<file path="config.mk">
export PLATFORM = asap7
export DESIGN_NAME = apb_master_bridge_p
export DESIGN_NICKNAME = d
export VERILOG_FILES = /design/src/rtl/apb_master_bridge_p.sv
export SDC_FILE = /design/constraint.sdc
export NUM_CORES = 1
export LEC_CHECK = 0
export ABC_AREA = 1
export BUFFER_PORTS_ARGS = -buffer_cell BUFx2_ASAP7_75t_R
export CORE_MARGIN = 0.75
export CORE_UTILIZATION = 39
export CORNER = BC
export DETAILED_ROUTE_END_ITERATION = 12
export PLACE_DENSITY = 0.72
export SETUP_SLACK_MARGIN = 30.0
export SYNTH_ARGS = -nofsm -noshare
export SYNTH_HDL_FRONTEND = slang
export SYNTH_SLANG_ARGS = --single-unit
</file>
<file path="constraint.sdc">
# times in ps, capacitances in fF
create_clock -name PCLK -period 190 [get_ports PCLK]
set_input_delay 0 -clock PCLK [delete_from_list [all_inputs] [get_ports PCLK]]
set_output_delay 0 -clock PCLK [all_outputs]
set_load 1 [all_outputs]
</file>
<file path="src/rtl/apb_master_bridge_p.sv">
// Parametrised APB3/APB4 master bridge: single-shot requests become SETUP/ACCESS
// sequences on one of NUM_SLAVES decoded PSEL lines. Define APB_TIMEOUT_EN for the ACCESS wait-state limit.
module apb_master_bridge_p #(
  parameter int AW         = 9,
  parameter int DW         = 8,
  parameter int NUM_SLAVES = 2,
  parameter int TIMEOUT    = 16
) (
  input  logic                     PCLK,
  input  logic                     PRESETn,
  input  logic                     transfer,
  input  logic                     READ_WRITE,
  input  logic [AW-1:0]            apb_write_paddr,
  input  logic [DW-1:0]            apb_write_data,
  input  logic [DW/8-1:0]          apb_write_pstrb,
  input  logic [AW-1:0]            apb_read_paddr,
  output logic                     ready_out,
  output logic                     done,
  output logic [DW-1:0]            apb_read_data_out,
  output logic                     PSLVERR,
  output logic [AW-1:0]            PADDR,
  output logic [NUM_SLAVES-1:0]    PSEL,
  output logic                     PENABLE,
  output logic                     PWRITE,
  output logic [DW-1:0]            PWDATA,
  output logic [DW/8-1:0]          PSTRB,
  input  logic [NUM_SLAVES*DW-1:0] PRDATA_s,
  input  logic [NUM_SLAVES-1:0]    PREADY_s,
  input  logic [NUM_SLAVES-1:0]    PSLVERR_s
);

  localparam int SEL_BITS = (NUM_SLAVES > 1) ? $clog2(NUM_SLAVES) : 1;
  localparam logic [SEL_BITS:0] NS_W = (SEL_BITS + 1)'(NUM_SLAVES);

  typedef enum logic [1:0] {
    ST_IDLE   = 2'd0,
    ST_SETUP  = 2'd1,
    ST_ACCESS = 2'd2,
    ST_ERR    = 2'd3
  } state_t;

  state_t                  state_r;
  logic [SEL_BITS-1:0]     idx_r;
  logic [AW-1:0]           req_addr_s;
  logic [SEL_BITS-1:0]     req_idx_s;
  logic                    req_ok_s;
  logic [NUM_SLAVES-1:0]   psel_dec_s;
  logic                    sel_ready_s;
  logic                    sel_err_s;
  logic [DW-1:0]           sel_data_s;
  logic                    timeout_s;

`ifdef APB_TIMEOUT_EN
  localparam int CW = $clog2(TIMEOUT + 1);
  logic [CW-1:0] wait_cnt_r;
  assign timeout_s = (wait_cnt_r == CW'(TIMEOUT));
`else
  // TIMEOUT >= 1, so without the wait counter this never fires and ACCESS waits for PREADY
  assign timeout_s = (TIMEOUT < 1);
`endif

  // Request address selection and slave index decode
  always_comb begin
    req_addr_s = READ_WRITE ? apb_write_paddr : apb_read_paddr;
    req_idx_s  = req_addr_s[AW-1 -: SEL_BITS];
    req_ok_s   = ({1'b0, req_idx_s} < NS_W);
  end

  // One-hot select for the new request and response mux from the latched slave
  always_comb begin
    psel_dec_s  = '0;
    sel_ready_s = 1'b0;
    sel_err_s   = 1'b0;
    sel_data_s  = '0;
    for (int i = 0; i < NUM_SLAVES; i++) begin
      psel_dec_s[i] = (req_idx_s == SEL_BITS'(i));
      sel_ready_s   = sel_ready_s | ((idx_r == SEL_BITS'(i)) & PREADY_s[i]);
      sel_err_s     = sel_err_s | ((idx_r == SEL_BITS'(i)) & PSLVERR_s[i]);
      sel_data_s    = sel_data_s | ({DW{idx_r == SEL_BITS'(i)}} & PRDATA_s[i*DW +: DW]);
    end
  end

  // Transfer FSM with all bridge and APB outputs registered
  always_ff @(posedge PCLK) begin
    if (!PRESETn) begin
      state_r           <= ST_IDLE;
      idx_r             <= '0;
      ready_out         <= 1'b0;
      done              <= 1'b0;
      PSLVERR           <= 1'b0;
      apb_read_data_out <= '0;
      PADDR             <= '0;
      PSEL              <= '0;
      PENABLE           <= 1'b0;
      PWRITE            <= 1'b0;
      PWDATA            <= '0;
      PSTRB             <= '0;
`ifdef APB_TIMEOUT_EN
      wait_cnt_r        <= '0;
`endif
    end else begin
      done    <= 1'b0;
      PSLVERR <= 1'b0;
      case (state_r)
        ST_IDLE: begin
          PSEL    <= '0;
          PENABLE <= 1'b0;
          if (ready_out && transfer) begin
            ready_out <= 1'b0;
            PWRITE    <= READ_WRITE;
            PADDR     <= req_addr_s;
            PWDATA    <= READ_WRITE ? apb_write_data : '0;
            PSTRB     <= READ_WRITE ? apb_write_pstrb : '0;
            if (req_ok_s) begin
              idx_r   <= req_idx_s;
              PSEL    <= psel_dec_s;
              state_r <= ST_SETUP;
            end else begin
              state_r <= ST_ERR;
            end
          end else begin
            ready_out <= 1'b1;
          end
        end
        ST_SETUP: begin
          PENABLE <= 1'b1;
          state_r <= ST_ACCESS;
`ifdef APB_TIMEOUT_EN
          wait_cnt_r <= '0;
`endif
        end
        ST_ACCESS: begin
          if (sel_ready_s) begin
            state_r   <= ST_IDLE;
            PSEL      <= '0;
            PENABLE   <= 1'b0;
            ready_out <= 1'b1;
            done      <= 1'b1;
            PSLVERR   <= sel_err_s;
            if (!PWRITE) begin
              apb_read_data_out <= sel_err_s ? '0 : sel_data_s;
            end else begin
              apb_read_data_out <= apb_read_data_out;
            end
          end else if (timeout_s) begin
            state_r           <= ST_IDLE;
            PSEL              <= '0;
            PENABLE           <= 1'b0;
            ready_out         <= 1'b1;
            done              <= 1'b1;
            PSLVERR           <= 1'b1;
            apb_read_data_out <= '0;
          end else begin
`ifdef APB_TIMEOUT_EN
            wait_cnt_r <= wait_cnt_r + CW'(1);
`endif
            state_r <= ST_ACCESS;
          end
        end
        ST_ERR: begin
          state_r           <= ST_IDLE;
          ready_out         <= 1'b1;
          done              <= 1'b1;
          PSLVERR           <= 1'b1;
          apb_read_data_out <= '0;
        end
        default: begin
          state_r   <= ST_IDLE;
          PSEL      <= '0;
          PENABLE   <= 1'b0;
          ready_out <= 1'b0;
        end
      endcase
    end
  end

endmodule

</file>
* Yosys cells after proc, flatten, opt, wreduce, memory -nomap -nowiden
Cells that the tools add are included.
** Storage, ports and cells
- Register bits after elaboration :: 36
- Bits of input ports :: 51
- Word-level logic and storage cells :: 62
- Output and inout bits :: 33
** Operators by class
- Bitwise logic cells :: 11
- Reduce and logical (&&, ||, !) cells :: 11
- Equality and inequality tests :: 6
- Mux-type cells :: 22
** Operators with widths (number)
- $mux W8 :: 4
- $and A8 B8 Y8 :: 2
- $pmux W8 S2 :: 1
- $mux W9 :: 1
- $mux W2 :: 4
- $or A8 B8 Y8 :: 1
- $pmux W2 S4 :: 1
- $reduce_and A2 Y1 :: 4
- $mux W1 :: 6
- $ne A2 B2 Y1 const B :: 3
- $pmux W1 S3 :: 2
- $reduce_bool A3 Y1 :: 2
- $and A1 B1 Y1 :: 4
- $eq A2 B2 Y1 const B :: 2
- $pmux W1 S2 :: 2
- $pmux W2 S2 :: 1
- $reduce_bool A2 Y1 :: 2
- $reduce_and A3 Y1 :: 1
- $eq A2 B1 Y1 const B :: 1
- $logic_not A2 Y1 :: 1
- $not A1 Y1 :: 2
- $or A1 B1 Y1 :: 2
- $logic_and A1 B1 Y1 :: 1

* Depth between registers and ports, before layout
Gate-level depths: netlist of run 1.
- Depth after elaboration :: 7
- Mapped depth :: 7

* Least setup slack after synthesis of run 1
OpenSTA, ideal clock, no wires.
- Path kind :: reg-to-reg
- Start point :: register state_r[0]
- End point :: register apb_read_data_out[0]
- Buffers on the path :: 0
- Slack :: 30.9 ps
- Period minus slack after synthesis :: 159.1 ps
- Stages on the path, launching flop included :: 7
- Arrival :: 143.7 ps
- Cell sequence :: DFFHQNx1 > INVx5 > NOR2x1 > OAI21x1 > AOI21x1 > NOR2x1 > NOR2x1
** Between the ends
- Word-level cells in the longest chain between the ends :: 3
- Elaborated cells between the ends (all ways) :: 7
- Classes of those cells :: eq/ne (4); mux (1); reduce/logical (2)
** Ends and longest elaborated chain
- start, declared :: line 42 : state_t state_r;
- start signal, assigned :: line 86 : state_r <= ST_IDLE;
- start signal, assigned :: line 117 : state_r <= ST_SETUP;
- start signal, assigned :: line 119 : state_r <= ST_ERR;
- $eq A2 B2 Y1 :: line 104 : case (state_r)
- $ne A2 B2 Y1 (no line) or $reduce_bool A2 Y1 (tied branches)
- $reduce_and A3 Y1 (no line)
- end signal, assigned :: line 141 : apb_read_data_out <= sel_err_s ? '0 : sel_data_s;
- end signal, assigned :: line 143 : apb_read_data_out <= apb_read_data_out;
- end, declared :: line 19 : output logic [DW-1:0] apb_read_data_out,
Parallel ways exist; a longest one is shown, timed or not.
A chain may end at the register's enable or synchronous reset.

==> impl_metrics.ini, run 1 <==
[run_status]
status = complete, but fails checks
violations = negative hold slack

[logic_synthesis]
synth_cell_types = 24
ys_seq_elements = 35
ys_warn_count = 1
syn_area_per_cell_um2 = 0.121
synthCells = 226
syn_area_um2 = 27.3
syn_nets = 277
yosysSeqAreaShare_pct = 37.4

[worst_setup_path]
critical_path_class = register to register
cp.arrival_ps = 186
required_ps = 224
cp_top_family = simple AND/OR/NAND/NOR gates
worstReg2RegStart = PADDR[8]
startpoint_type = register
max_stage_delay_ps = 53
cp_cell_sequence = INVx3 -> NAND2x1 -> NAND3x2 -> AND3x1 -> BUFx2
startpoint = PADDR[8]
crit_path_end_kind = register
cp_slowest_cell = DFFHQNx2
cp_max_fo = 9
cp.buffers_inverters = 2

[clock_network]
clk_pin_slew_ps = 30
cts_tree = done
clockBufferDepth = 2
worstSkewPairLatency_ps = 41
h-tree-depth = 2
cts_buffers = 5
cts_sinks = 35
root_buffer = BUFx2

[cells_and_area]
fillerInstances = 356
layout.nets = 458
drive_above_1_share_pct = 56.6
syn2layout_area_growth_pct = 58.3
utilization_pct = 64.2
finalNonFillerCells = 468
n_antenna_cell = 0
layout_commonest_cell = BUFx2
final_cell_mix = 174 x BUFx2, 45 x INVx1, 32 x DFFHQNx1

[power]
internal_power_w = 0.000568
combPwrFrac_pct = 23.1
pwr-share-clk_pct = 38.1
netSwitchingPower_w = 0.000209
swShare_pct = 26.9
fin_total_pwr_w = 0.000776
leakage_nw = 27.2
seqPwrFrac_pct = 38.7
ir_drop_mv = 5.93
pwr_density_cell_nw_per_um2 = 18000

[route]
first_pass_iters = 2
m3_length_um = 331
wl_m4_um = 71
wl_per_cell_um = 1.41
ant_nets = 0
drtIter0Drc = 9
wl_um = 661
drc_errors = 0
vias = 2500
wl_m2_um = 237
routed_via_density = 5.34

[floorplanning]
io_pins = 84
num_rows = 30
die-area_um2 = 97.3
coreArea_um2 = 67.4
dieHeight_um = 9.87
start_util_pct = 40.5
die-width_um = 9.87

[timing]
timing.final.hold_violations = 1
clock.fmax_mhz = 6560
clock_skew_ps = 4.14
worst_pin_slew_ps = 66.9
setup_tns_ps = 0
drv_slew = 0
finalSetupViolCount = 0
rsz0062_at_grt = false
final.period_utilization_pct = 80.2
fin_crit_ps = 152
holdWs_ps = -0.248
worst_slack_ps = 37.6
slew_headroom_pct = 79.1

[grt]
grt_max_degree = 21
m3_usage_pct = 18.8
track_usage_pct = 8.70
grt_pass1_wl_mm = 1.11
use_m4_pct = 4.18
grt_pass1_vias = 2599
grt.overflow.total = 0
top_usage_layer = M3
grt_use_m2_pct = 17.0

[placed_design]
portBuffers = 83
hpwl_um = 416
gp_congestion = 0.524
post-place-ws_ps = 20.1
place_inst = 364

[worst_hold_path]
hold_path_class = input pin to register
hp-start = PRDATA_s[3]

[run]
maxCapViolations = 0
final timing paths:
| path | endpoint | slack (ps) | depth (start not counted) |
|---|---|---|---|
| hold / removal | apb_read_data_out[3] | -0.2 | 6 |
| setup reg to reg | PSLVERR | 38 | 5 |
| hold reg to reg | PADDR[2] | 35 | 1 |
| setup / recovery | PSLVERR | 38 | 5 |
synthesized netlist by cell type:
library cell | n | share of area [%]
BUFx2 | 5 | 1.3
INVx4 | 2 | 0.64
INVx5 | 1 | 0.37
NOR2x1 | 27 | 8.7
AO22x2 | 1 | 0.53
DFFHQNx1 | 35 | 37
NAND3x2 | 1 | 1.1
BUFx4f | 1 | 0.43
OAI22x1 | 10 | 5.3
OA211x2 | 1 | 0.43
AND3x1 | 2 | 0.64
AO21x2 | 2 | 0.75
OA21x2 | 1 | 0.37
NAND2x1 | 17 | 5.4
NAND2x2 | 4 | 2.1
OAI21x1 | 13 | 5.6
BUFx12f | 1 | 0.96
BUFx6f | 1 | 0.53
AND2x2 | 17 | 5.4
AO21x1 | 15 | 4.8
NOR2x2 | 3 | 1.6
INVx1 | 45 | 7.2
AOI21x1 | 18 | 7.7
INVx2 | 3 | 0.64
power by group through the flow:
| stage | clock (W) | sequential [W] | combinational (W) |
|---|---|---|---|
| 2_1_floorplan | 0 | 0.000310 | 0.0000927 |
| 3_3_place_gp | 0 | 0.000312 | 0.000130 |
| 3_5_place_dp | 0 | 0.000312 | 0.000131 |
| 4_1_cts | 0.000298 | 0.000300 | 0.000174 |
| 5_1_grt | 0.000306 | 0.000301 | 0.000189 |
| 6_report | 0.000296 | 0.000301 | 0.000180 |
area by class of cell:
| type | count | area, um^2 | area share [%] |
|---|---|---|---|
| repair buffers | 181 | 13.4 | 31.1 |
| clock inverters | 1 | 0.117 | 0.270 |
| inverters | 51 | 2.43 | 5.63 |
| clock buffers | 7 | 1.24 | 2.87 |
| multi-input cells | 133 | 14.0 | 32.4 |
| flip-flops and latches | 35 | 10.2 | 23.7 |
| well taps | 60 | 1.75 | 4.05 |
sequential cells by signal (all words and copies together), names as in the netlist:
signal / count
state_r: 2
PSEL: 2
PSTRB: 1
PWRITE: 1
apb_read_data_out: 8
PADDR: 9
PENABLE: 1
ready_out: 1
done: 1
PWDATA: 8
PSLVERR: 1
repair_timing:
| item | 4_1_cts | 5_1_grt |
|---|---|---|
| hold buffers | 86 | 0 |
| endpoints found under the hold margin | 30 | 0 |
| gates resized for setup | 2 | 5 |
| gates cloned | 0 | 1 |
| pin swaps | 0 | 1 |
| setup endpoints to repair | 20 | 23 |
| setup buffers | 5 | 4 |
through the flow:
step                instance area [um^2]  hold WS, ps
floorplan                           27.3         3.58
global placement                    34.5         15.5
detailed placement                  34.5         15.6
CTS                                 42.6       0.0201
global route                        43.2        0.486
finish                              43.2       -0.248
kinds of logic (layout without fill, tap and decap cells):
family,after synthesis,after routing,share of synthesized area [%]
AND/OR/NAND/NOR,71,72,25.0
buffers and inverters,59,240,12.1
AO/OA/AOI/OAI,61,61,25.5
flip-flops,35,35,37.4
metal layers:
layer / vias up / share of wire [%]
M7: - / 0
M3: 141 / 50
M4: 35 / 11
M6: 0 / 0
M5: 0 / 3.0
M1: 1056 / -
M2: 1268 / 36
tightest hold or removal path, cell delays in order:
cell     delay, ps
BUFx2           10
AND2x2          13
AOI21x1          6
NOR2x1           8
NAND2x1         10
AOI21x1          7
Note: power is estimated with default switching activity, not from simulation.
==> run 2, diff against run 1 <==
Settings changed: PLACE_DENSITY 0.72 to 0.74.
Clock period 190 ps to 120 ps, I/O delays scaled along.
==> run 2 against run 1 <==
  * The run ends with negative setup slack unresolved
  * Highest routed layer unchanged
  * Die area did not move
  * Total power is 38% higher
  * Final area rose by 9.9%
  * Largest cell class is now buffers
==> impl_metrics.ini, run 2 (synthesis gave the netlist of run 1 again) <==
[run_status]
status = complete, but fails checks
violations = negative setup slack

[route]
wl_m4_um = 45
drtIter0Drc = 17
m3_length_um = 383
routed_via_density = 5.28
wl_per_cell_um = 1.36
first_pass_iters = 3
wl_m2_um = 216
drc_errors = 0
vias = 2671
wl_um = 688
top_layer = M5
ant_nets = 0

[worst_hold_path]
hold_path_class = input pin to register
hp-start = READ_WRITE
hold_end = PWDATA[1]
hold_path_depth = 4

[timing]
clock.fmax_mhz = 6650
worst_pin_slew_ps = 42.4
holdWs_ps = 1.81
worst_slack_ps = -30.4
timing.final.hold_violations = 0
final.period_utilization_pct = 125
slew_headroom_pct = 86.7
drv_slew = 0
finalSetupViolCount = 35
clock_skew_ps = 2.39
rsz0062_at_grt = true
fin_crit_ps = 150

[power]
ir_drop_mv = 6.51
pwr-share-clk_pct = 23.9
fin_total_pwr_w = 0.00107
leakage_nw = 32.9
netSwitchingPower_w = 0.000312
combPwrFrac_pct = 31.8
pwr_density_cell_nw_per_um2 = 22500
seqPwrFrac_pct = 44.3
internal_power_w = 0.000755
swShare_pct = 29.3

[placed_design]
portBuffers = 83
hpwl_um = 436
place_inst = 382
gp_congestion = 0.538

[worst_setup_path]
worstReg2RegStart = PADDR[8]
r2r_slack_ps = -30
worstReg2RegEnd = apb_read_data_out[5]
startpoint = PADDR[8]
critical_path_class = register to register
startpoint_type = register
required_ps = 151
cp.arrival_ps = 181
cp_max_fo = 6
crit_path_end_kind = register
rr_worst_depth = 7

[clock_network]
clockBufferDepth = 2
cts_tree = done
clk_pin_slew_ps = 23
cts_sinks = 35
worstSkewPairLatency_ps = 38
h-tree-depth = 2
root_buffer = BUFx2
cts_buffers = 5

[grt]
grt_max_degree = 11
grt.overflow.total = 0
grt_pass1_vias = 2826
track_usage_pct = 8.92
grt_pass1_wl_mm = 1.12

[run]
maxCapViolations = 0

[cells_and_area]
final_cell_mix = 139 x BUFx2, 79 x BUFx3, 43 x INVx1
utilization_pct = 70.5
layout.nets = 496
drive_above_1_share_pct = 63.0
reg.largest.list = PADDR x9, PWDATA x8, apb_read_data_out x8
layout_commonest_cell = BUFx2
seq_area_um2 = 10.2
largest_register_ffs = 9
fillerInstances = 325
finalNonFillerCells = 506
top_register = PADDR
n_antenna_cell = 0
multi_input_area_um2 = 14.9
syn2layout_area_growth_pct = 73.9

[floorplanning]
die-area_um2 = 97.3
num_rows = 30
start_util_pct = 40.5
die-width_um = 9.87
dieHeight_um = 9.87
io_pins = 84
coreArea_um2 = 67.4
## run 2: changes by cell type in the layout (fill, tap and decap cells not counted), sizes merged
cell   previous run  this run
BUF             188       225
NAND3             1         2
## run 2: power groups by stage
stage	Combinational, W	Clock (W)	Sequential [W]
final	0.000340	0.000255	0.000473
after global routing	0.000353	0.000269	0.000475
after floorplan	0.000149	0	0.000492
after detailed placement	0.000227	0	0.000493
after global placement	0.000225	0	0.000492
after CTS	0.000327	0.000258	0.000473
## run 2: final cells by class
cell class | instances | share of cell area [%]
repair buffers | 217 | 36.5
multi-input cells | 134 | 31.4
flip-flops and latches | 35 | 21.6
inverters | 51 | 5.22
well taps | 60 | 3.69
clock buffers | 8 | 1.41
repair inverters | 1 | 0.154
## run 2: repair_timing
item,4_1_cts,5_1_grt
setup endpoints to repair,68,68
setup buffers,22,8
pin swaps,18,7
hold buffers,83,0
endpoints found under the hold margin,31,0
cloned,3,0
gates resized for setup,49,5
## run 2: worst max path at each step
stage,to,slack [ps],cells past startpoint
floorplan,apb_read_data_out[0],-34,5
global placement,PSEL[0],-29,7
detailed placement,apb_read_data_out[5],-31,6
CTS,apb_read_data_out[5],-29,7
global route,apb_read_data_out[3],-35,7
finish,apb_read_data_out[5],-30,7
## run 2: critical path, cell delays in order (launching register included)
cell	delay [ps]
DFFHQNx2	55
BUFx3	20
NOR2x2	8
OAI21x1	8
AOI21x1	13
BUFx3	20
NAND2x1	8
AOI21x1	9
## run 2: layer usage
layer / track usage [%] / vias to the layer above
M7: 0 / -
M6: 0 / 0
M5: 4.54 / 0
M4: 2.48 / 60
M3: 20.8 / 137
M2: 15.2 / 1340
M1: - / 1134
## run 2: through the flow
step / setup WS (ps) / cell area, um^2 / setup TNS [ps]
floorplan: -34.4 / 27.5 / -866
global placement: -28.8 / 36.3 / -851
detailed placement: -31.2 / 36.3 / -869
CTS: -28.7 / 46.5 / -795
global route: -34.6 / 47.5 / -1041
finish: -30.4 / 47.5 / -891
==> run 3, diff against run 2 <==
Settings changed: ABC_AREA 1 to not set, CTS_BUF_LIST set to BUFx4_ASAP7_75t_R BUFx8_ASAP7_75t_R, PLACE_DENSITY 0.74 to 0.75, SLEW_MARGIN set to 30.
==> run 3 against run 2 <==
  * The run still ends with negative setup slack unresolved
  * Wire length shrank 11%
  * Combinational power down 22%
  * Flip-flop and latch count is the same
  * Sequential share of layout area increased by 3.8 points
  * Die area fell by 8.6%
  * Via count down 9.5%
  * Worst hold slack lost 0.48 ps
  * Maximum frequency rose by 6.7%
  * Global-route usage up 0.14 points
  * Critical endpoint is now apb_read_data_out[4]
  * Largest cell class unchanged
  * Largest power group unchanged
==> impl_metrics.ini, run 3 <==
[timing]
clock_skew_ps = 2.37
finalSetupViolCount = 35
drv_slew = 0
clock.fmax_mhz = 7090
final.period_utilization_pct = 117
slew_headroom_pct = 85.8
timing.final.hold_violations = 0
rsz0062_at_grt = true
setup_tns_ps = -587
worst_slack_ps = -21.0
worst_pin_slew_ps = 45.4
fin_crit_ps = 141

[run]
maxCapViolations = 0

[run_status]
status = complete, but fails checks
violations = negative setup slack

[logic_synthesis]
ys.flop_type = DFFHQNx1
synth_cell_types = 21
syn_nets = 252
syn_area_per_cell_um2 = 0.122
ys_seq_elements = 35
ys_warn_count = 1
synthDominantCellAreaShare_pct = 41.6
synth_common_cells = 38 x INVx1, 35 x DFFHQNx1, 31 x AND2x2
yosys-top-cells-area = DFFHQNx1 42%, AND2x2 11%, AO21x1 10%
yosysMostFrequentCell = INVx1
synth_top_cell_by_area = DFFHQNx1
synthCells = 201
async_reset_ff_share_pct = 0
yosysSeqAreaShare_pct = 41.6
syn_area_um2 = 24.5

[worst_setup_path]
cp.arrival_ps = 175
cp_max_fo = 7
required_ps = 154
rr_worst_depth = 5
crit_path_end_kind = register
critical_path_depth = 5
crit_end = apb_read_data_out[4]
worstReg2RegEnd = apb_read_data_out[4]
cp_slowest_cell = DFFHQNx1
cp_cell_sequence = AND2x2 -> AOI21x1 -> BUFx6f -> OA211x2 -> AO21x1
cp.buffers_inverters = 1
startpoint_type = register
r2r_slack_ps = -21
critical_path_class = register to register
cp_top_family = compound AO/OA/AOI/OAI gates
worstReg2RegStart = PADDR[8]
max_stage_delay_ps = 41
startpoint = PADDR[8]

[placed_design]
gp_congestion = 0.530
hpwl_um = 400
portBuffers = 83
place_inst = 351
post-place-ws_ps = -26.4

[floorplanning]
coreArea_um2 = 61.7
io_pins = 84
start_util_pct = 39.7
num_rows = 29
die-width_um = 9.43
die-area_um2 = 89.0
dieHeight_um = 9.43

[route]
vias = 2418
m3_length_um = 305
wl_m4_um = 60
wl_per_cell_um = 1.43
wl_um = 612
wl_m2_um = 210
drc_errors = 0
top_layer = M5
routed_via_density = 5.66
ant_nets = 0
drtIter0Drc = 65
first_pass_iters = 3

[power]
fin_total_pwr_w = 0.00101
ir_drop_mv = 5.68
pwr_density_cell_nw_per_um2 = 25200
leakage_nw = 28.0

[grt]
grt_pass1_vias = 2523
grt_pass1_wl_mm = 1.03
track_usage_pct = 9.06
grt_max_degree = 25
grt.overflow.total = 0

[cells_and_area]
layout_commonest_cell = BUFx2
utilization_pct = 65.1
drive_above_1_share_pct = 65.0
finalNonFillerCells = 427
n_antenna_cell = 0
top_register = PADDR
syn2layout_area_growth_pct = 63.8
reg.largest.list = PADDR x9, PWDATA x8, apb_read_data_out x8
fillerInstances = 338
largest_register_ffs = 9
layout.nets = 420
final_cell_mix = 114 x BUFx2, 50 x BUFx3, 37 x INVx1

[clock_network]
cts_sinks = 35
cts_buffers = 5
clk_pin_slew_ps = 15
clockBufferDepth = 2
h-tree-depth = 2
root_buffer = BUFx4
worstSkewPairLatency_ps = 41
cts_tree = done

[worst_hold_path]
hold_path_class = input pin to register
-- run 3: changes by cell type after synthesis, sizes merged, moves of 8 or more --
cell,delta
NAND2,-17
AO32,+9
INV,-13
AND3,+8
AO22,+9
OAI21,-12
OA211,+9
AND2,+15
AO21,+12
OAI22,-10
NOR2,-30
AOI21,-14
-- run 3: worst min path at each step --
| stage | startpoint | to | slack (ps) | cells after the start |
|---|---|---|---|---|
| after global routing | apb_read_paddr[8] | PSEL[0] | 2 | 5 |
| final | apb_read_paddr[8] | PSEL[0] | 1 | 5 |
| after detailed placement | apb_write_data[4] | PWDATA[4] | 18 | 2 |
| after global placement | apb_write_pstrb | PSTRB | 18 | 2 |
| after CTS | apb_read_paddr[8] | PSEL[0] | 1 | 5 |
| after floorplan | apb_write_pstrb | PSTRB | 6 | 1 |
-- run 3: worst register-to-register path, stage delays in order (launching register included) --
cell and delay (ps):
DFFHQNx1 41, AND2x2 19, AOI21x1 22, BUFx6f 21, OA211x2 21, AO21x1 11
-- run 3: repair_timing --
| item | 4_1_cts | 5_1_grt |
|---|---|---|
| setup endpoints to repair | 68 | 68 |
| pin swaps | 11 | 10 |
| hold buffers | 63 | 0 |
| resized for setup | 54 | 1 |
| gates cloned | 4 | 0 |
| hold endpoints to repair | 32 | 0 |
| setup buffers | 1 | 1 |
-- run 3: metal layers --
metal / GRT usage (%) / vias up
M7: 0 / -
M6: 0 / 0
M5: 3.78 / 0
M4: 3.33 / 52
M3: 19.2 / 154
M2: 17.5 / 1204
M1: - / 1008
-- run 3: logic make-up (layout without fill, tap and decap cells) --
logic type      count (synthesis)  count (layout)  share of synthesized area [%]
simple gates                   50              51                           18.4
compound gates                 64              65                           27.9
buf+inv                        52             218                           12.2
flops                          35              35                           41.6
-- run 3: through the flow --
stage	cell area, um^2	hold slack, ps
floorplan	24.6	6.01
global placement	33.3	17.6
detailed placement	33.3	17.8
CTS	40.1	1.01
global route	40.2	1.73
finish	40.2	1.32
-- run 3: report_power, final --
group          internal, W  switching, W
registers         0.000461    0.00000602
clock network     0.000140      0.000143
logic             0.000165     0.0000999
-- run 3: area by class of cell --
class / instances / area [um^2] / share of cell area, %
timing repair buffer: 173 / 14.0 / 34.8
multi-input combinational: 116 / 11.9 / 29.5
sequential: 35 / 10.2 / 25.4
tap: 58 / 1.69 / 4.21
inverter: 38 / 1.68 / 4.17
clock buffer: 6 / 0.685 / 1.71
clock inverter: 1 / 0.0583 / 0.145
